`src/rtl/serial_alu_seq.sv`:
```
// Bit-serial ALU sequencer: feeds operands one bit per cycle, LSB first, through
// an external combinational 1-bit ALU slice and assembles the result and carry.
module serial_alu_seq #(
  parameter int unsigned WIDTH = 4
) (
  input  logic             clk,
  input  logic             rst,
  input  logic             start,
  input  logic [WIDTH-1:0] a,
  input  logic [WIDTH-1:0] b,
  input  logic [2:0]       select,
  input  logic             carry_in,
  output logic             busy,
  output logic             done,
  output logic [WIDTH-1:0] result,
  output logic             carry_out,
  output logic             zero,
  output logic             slice_a,
  output logic             slice_b,
  output logic             slice_cin,
  output logic [2:0]       slice_select,
  input  logic             slice_out,
  input  logic             slice_cout
);

  localparam int unsigned IDX_W = $clog2(WIDTH);
  localparam logic [IDX_W-1:0] IDX_LAST = IDX_W'(WIDTH - 1);

  localparam logic [1:0] S_IDLE = 2'd0;
  localparam logic [1:0] S_RUN  = 2'd1;
  localparam logic [1:0] S_DONE = 2'd2;

  logic [1:0]       state_q,  state_d;
  logic [IDX_W-1:0] idx_q,    idx_d;
  logic [WIDTH-1:0] a_q,      a_d;
  logic [WIDTH-1:0] b_q,      b_d;
  logic [2:0]       sel_q,    sel_d;
  logic             carry_q,  carry_d;
  logic [WIDTH-1:0] result_q, result_d;
  logic             cout_q,   cout_d;
  logic             zero_q,   zero_d;
  logic             running;

  assign running = (state_q == S_RUN);

  always_comb begin
    state_d  = state_q;
    idx_d    = idx_q;
    a_d      = a_q;
    b_d      = b_q;
    sel_d    = sel_q;
    carry_d  = carry_q;
    result_d = result_q;
    cout_d   = cout_q;
    zero_d   = zero_q;

    case (state_q)
      S_IDLE, S_DONE: begin
        // DONE accepts a new start directly so back-to-back operations have no bubble
        if (start) begin
          state_d = S_RUN;
          idx_d   = '0;
          a_d     = a;
          b_d     = b;
          sel_d   = select;
          carry_d = carry_in;
        end else begin
          state_d = S_IDLE;
        end
      end
      S_RUN: begin
        result_d[idx_q] = slice_out;
        carry_d         = slice_cout;
        if (idx_q == IDX_LAST) begin
          state_d = S_DONE;
          cout_d  = sel_q[2] & slice_cout;
          zero_d  = (result_d == '0);
        end else begin
          idx_d = idx_q + IDX_W'(1);
        end
      end
      default: state_d = S_IDLE;
    endcase
  end

  always_ff @(posedge clk) begin
    if (rst) begin
      state_q  <= S_IDLE;
      idx_q    <= '0;
      a_q      <= '0;
      b_q      <= '0;
      sel_q    <= '0;
      carry_q  <= 1'b0;
      result_q <= '0;
      cout_q   <= 1'b0;
      zero_q   <= 1'b1;
    end else begin
      state_q  <= state_d;
      idx_q    <= idx_d;
      a_q      <= a_d;
      b_q      <= b_d;
      sel_q    <= sel_d;
      carry_q  <= carry_d;
      result_q <= result_d;
      cout_q   <= cout_d;
      zero_q   <= zero_d;
    end
  end

  assign busy         = running;
  assign done         = (state_q == S_DONE);
  assign result       = result_q;
  assign carry_out    = cout_q;
  assign zero         = zero_q;
  assign slice_a      = running & a_q[idx_q];
  assign slice_b      = running & b_q[idx_q];
  assign slice_cin    = running & carry_q;
  assign slice_select = sel_q;

endmodule

```
`config.mk`:
```
export PLATFORM = ihp-sg13g2
export DESIGN_NAME = serial_alu_seq
export DESIGN_NICKNAME = d
export VERILOG_FILES = /design/src/rtl/serial_alu_seq.sv
export SDC_FILE = /design/constraint.sdc
export NUM_CORES = 1
export LEC_CHECK = 0
export BUFFER_PORTS_ARGS = -buffer_cell sg13g2_buf_4
export CAP_MARGIN = 10
export CORE_AREA = 18 18 89 92
export DETAILED_ROUTE_END_ITERATION = 8
export DIE_AREA = 0 0 107 110
export HOLD_SLACK_MARGIN = 0.12
export PLACE_DENSITY = 0.65
export SLEW_MARGIN = 20
export SYNTH_ARGS = -nofsm -noshare
export SYNTH_HDL_FRONTEND = slang
export SYNTH_SLANG_ARGS = --single-unit
export TNS_END_PERCENT = 100
```
`constraint.sdc`:
```
create_clock -name clk -period 1 [get_ports clk]
set_clock_uncertainty 0.05 [all_clocks]
set_input_delay 0.2 -clock clk [delete_from_list [all_inputs] [get_ports clk]]
set_output_delay 0.2 -clock clk [all_outputs]
set_load 0.02 [all_outputs]
```
Word level (Yosys, flattened, before mapping)
Cells that the tools add are included.
Storage, ports and cells
  ROM bits: 0
  latch bits: 0
  input bits: 17
  logic and storage cells: 46
  memories kept: 0
  register bits after elaboration: 22
  bits in writable memories: 0
  output and inout port bits: 14
Cells by class
  shifts and indexed selects: 0
  equality and inequality tests: 6
  multiplexer cells: 15
  reductions and logical operators: 9
  divide/modulo/power cells: 0
  $lt $le $gt $ge: 2
  multiply operators: 0
  $add $sub $neg: 1
  bitwise logic cells: 4
Operator list (count)
  $pmux 2 s2: 2
  $mux 2: 3
  $reduce_and 2->1: 3
  $mux 1: 5
  $and 1x1->1: 4
  $bmux 1 s2: 2
  $bwmux 4: 1
  $eq 2x2->1 const B: 2
  $logic_not 4->1: 1
  $ne 2x2->1 const B: 2
  $lt 2x3->1 const B: 1
  $reduce_and 3->1: 1
  $add 2x1->2 const B: 1
  $demux 1 s2: 1
  $eq 2x1->1 const B: 1
  $ge 2x1->1 const B: 1
  $logic_not 2->1: 1
  $ne 2x1->1 const B: 1
  $pmux 1 s2: 1
  $reduce_bool 2->1: 1
  $reduce_or 2->1: 1
  $logic_and 1x1->1: 1

Depth between registers and ports, before layout
  word-level depth: 6
  depth in mapped cells: 6
  gate-level depth less buffers: 5

Worst setup path after synthesis
Ideal clock, no wire load.
  path type: reg-to-output
  start: register idx_q[0]
  end: output port slice_a
  required time: 0.750 ns
  slack: 0.132 ns
  path buffers: 1
  arrival time: 0.618 ns
  cell stages (with the launch flop): 4
  cells stage by stage: dfrbpq_1 buf_4 mux4_1 and2_1
Between the ends
  longest elaborated chain between the ends: 3
RTL lines
  from (decl): line 34  | logic [IDX_W-1:0] idx_q, idx_d;
  from (signal assigned): line 99  | idx_q <= idx_d;
  $bmux 1 s2: line 115  | assign slice_a = running & a_q[idx_q];
  $mux 1 (not written as such): line 115
  $and 1x1->1: line 115
  to (decl): line 18  | output logic slice_a,
No other way between the ends. The select of a mux whose other input is x is not followed.

Worst setup path in the final report
  start: register idx_q[1]
  end: output port slice_b
Between the ends
  longest elaborated chain between the ends: 3
RTL lines
  $bmux 1 s2: line 116  | assign slice_b = running & b_q[idx_q];
  $mux 1 (not written as such): line 116
  $and 1x1->1: line 116
  to (decl): line 19  | output logic slice_b,
No other way between the ends. The select of a mux whose other input is x is not followed.

==> impl_metrics.tcl <==
set metrics [dict create \
    cts-htree-levels 2 \
    multi_input_area_um2 787 \
    fp-row-count 19 \
    seqPwrFrac 0.672 \
    layout_common_cells "34 x buf_4, 26 x nand2_1, 22 x tiehi" \
    fin_cells 191 \
    drt_wl_total_um 3930 \
    path_cells "mux4_1 -> and2_1 -> buf_4" \
    min_path_type "primary input to register" \
    place_inst 166 \
    setup.worst_path.class "register to output port" \
    dr.pass1.iters 4 \
    gp_congestion 0.531 \
    vias 950 \
    via_per_inst 4.97 \
    fp.dieH_um 110 \
    yosys_warnings 1 \
    period_minus_slack_ns 1.05 \
    setup_tns_ns -0.0669 \
    worstMarginPinSlew_ns 0.142 \
    cts_tree "done" \
    layout_commonest_cell "buf_4" \
    required_ns 0.75 \
    drtIter0Drc 60 \
    ys_seq_elements 22 \
    p_switching_uw 315 \
    dpl_cell_area_um2 2550 \
    fillers 286 \
    seqCellArea_um2 1080 \
    grt_pass1_wl_um 6230 \
    grt_overflow 0 \
    core_um2 5070 \
    slew_viol_final 0 \
    wl_metal3_um 1610 \
    postRouteAntennaNets 0 \
    crit_start "idx_q[1]$_SDFFE_PP0P_" \
    portBuffers 30 \
    power_density_nw_per_um2 648 \
    clock-root-buffer "buf_4" \
    drv_fanout 0 \
    cp_max_fo 2 \
    worstPathArrival_ns 0.80 \
    critPathCapture "slice_b" \
    p_leak_uw 0.154 \
    clk_pin_slew_worst_paths_ns 0.04 \
    critPathMaxStageDelay_ns 0.23 \
    pin_count 31 \
    regToRegSetupSlack_ns 0.03 \
    layout.nets 208 \
    syn_area_um2 1960 \
    worstSkewPairLatency_ns 0.19 \
    timing.hold.ws_ns 0.127 \
    p_int_uw 1540 \
    first_global_vias 1038 \
    ir_drop_mv 5.48 \
    post-route-period-util 1.05 \
    grt_use_total 0.0503 \
    taps 0 \
    slew_headroom 0.943 \
    crit_path_top_delay_cell "mux4_1" \
    grt_max_degree 9 \
    swShare 0.170 \
    cts_sinks 22 \
    diodes 0 \
    drc 0 \
    cp-start-kind "register" \
    fin_area_um2 2860 \
    rr_worst_depth 5 \
    maxCapViolCount 0 \
    syn_avg_cell_area_um2 17.7 \
    pwr-share-clk 0.210 \
    hold_viol 0 \
    cp-end-kind "output port" \
    die_x_um 107 \
    cts_buffer_depth 2 \
    syn_inst 111 \
    area_growth_pct 46.1 \
    outcome "complete, but fails checks" \
    max_freq_ghz 0.953 \
    antenna_found_initial 0 \
    ys_types 26 \
    r2r-end "result[3]$_SDFFE_PP0P_" \
    wl_metal2_um 2300 \
    start_util 0.387 \
    setup_viol 2 \
    drive_gt1_frac 0.257 \
    cts_buffers 5 \
    rsz0062_at_grt "true" \
    route.metal4.wl_um 19 \
    timing.final.ws_setup_ns -0.0490 \
    dpl.hpwl_um 3020 \
    p_comb_frac 0.119 \
    seq_area_frac_synth 0.550 \
    dieArea_um2 11800 \
    r2r-start "state_q[1]$_SDFFE_PP0P_" \
    violations "negative setup slack" \
    wl_per_cell_um 20.6 \
]
[per-stage QoR]
step | utilization | setup WS (ns) | power [µW]
after floorplan | - | 0.132 | 1360
after global placement | 0.502 | 0.0788 | 1440
after detailed placement | 0.502 | 0.0368 | 1450
after CTS | 0.551 | -0.0479 | 1860
after global routing | 0.565 | -0.0953 | 1930
final | 0.565 | -0.0490 | 1850
[repair_timing]
action                     CTS  global route
hold endpoints to repair     7             2
setup endpoints to repair    4             8
setup buffers                8             4
gates resized for setup      7             2
hold buffers                 4             2
pin swaps                    2             2
[power groups by stage]
stage          Combinational [µW]  Sequential (µW)  Clock (µW)
6_report                      220             1250         389
5_1_grt                       242             1250         439
4_1_cts                       211             1250         402
3_5_place_dp                  183             1260           0
3_3_place_gp                  180             1260           0
2_1_floorplan                99.6             1260           0
[state kept, by name, summed over array words and instances, names as in the netlist, 2 cells and up]
register      cells
a_q               4
result            4
state_q           2
idx_q             2
b_q               4
slice_select      3
[per-layer routing]
metal	part of all wire	GRT usage
Metal2	0.58	0.131
Metal4	0.0048	0
Metal3	0.41	0.0753
Metal5	0	0
[how the worst min path moves through the flow]
stage          slack, ns  cells past startpoint                 from                           end
3_5_place_dp        0.24                      2  b_q[1]$_SDFFE_PP0P_           b_q[1]$_SDFFE_PP0P_
2_1_floorplan       0.21                      1                  rst         idx_q[1]$_SDFFE_PP0P_
6_report            0.13                      3            select[0]  slice_select[0]$_SDFFE_PP0P_
4_1_cts             0.12                      3                 a[1]           a_q[1]$_SDFFE_PP0P_
5_1_grt             0.12                      3                 b[1]           b_q[1]$_SDFFE_PP0P_
3_3_place_gp        0.24                      2  b_q[0]$_SDFFE_PP0P_           b_q[0]$_SDFFE_PP0P_
[worst max-delay path, delay by kind of cell, from the launching register on]
family        cells  cell delay, ns
simple gates      1            0.08
flops             1            0.22
buf+inv           1            0.08
mux               1            0.23
[kinds of logic after synthesis]
kind of cell / Yosys count / synth area share
buffers and inverters: 9 / 0.0491
AND/OR/NAND/NOR: 52 / 0.222
other: 1 / 0.00370
AO/OA/AOI/OAI: 21 / 0.0990
multiplexers: 6 / 0.0759
flip-flops: 22 / 0.550
[synth_stat cells]
cell      instances  share of area
a21oi_1          17          0.079
a22oi_1           2          0.011
and2_1            3          0.014
buf_1             3          0.011
buf_2             1         0.0046
buf_4             2          0.015
buf_8             1          0.012
dfrbpq_1         22           0.55
inv_1             1         0.0028
inv_2             1         0.0037
mux2_1            4          0.037
mux4_1            2          0.039
nand2_1          26          0.096
nand2b_1          2         0.0093
nand2b_2          1         0.0074
nand4_1           1         0.0056
nor2_1            4          0.015
nor2b_1           4          0.019
nor2b_2           1         0.0065
nor3_1            6          0.028
nor4_1            1         0.0056
o21ai_1           2         0.0093
or2_1             1         0.0046
or2_2             1         0.0056
or3_1             1         0.0065
tiehi             1         0.0037
[final cells by class]
type                       instances  share of cell area
clock inverter                     2             0.00380
sequential                        22               0.378
inverter                           2             0.00570
timing repair buffer              59               0.257
multi-input combinational         79               0.275
tie                               22              0.0558
clock buffer                       5              0.0253
No activity file was read; power rests on OpenSTA's default activity.
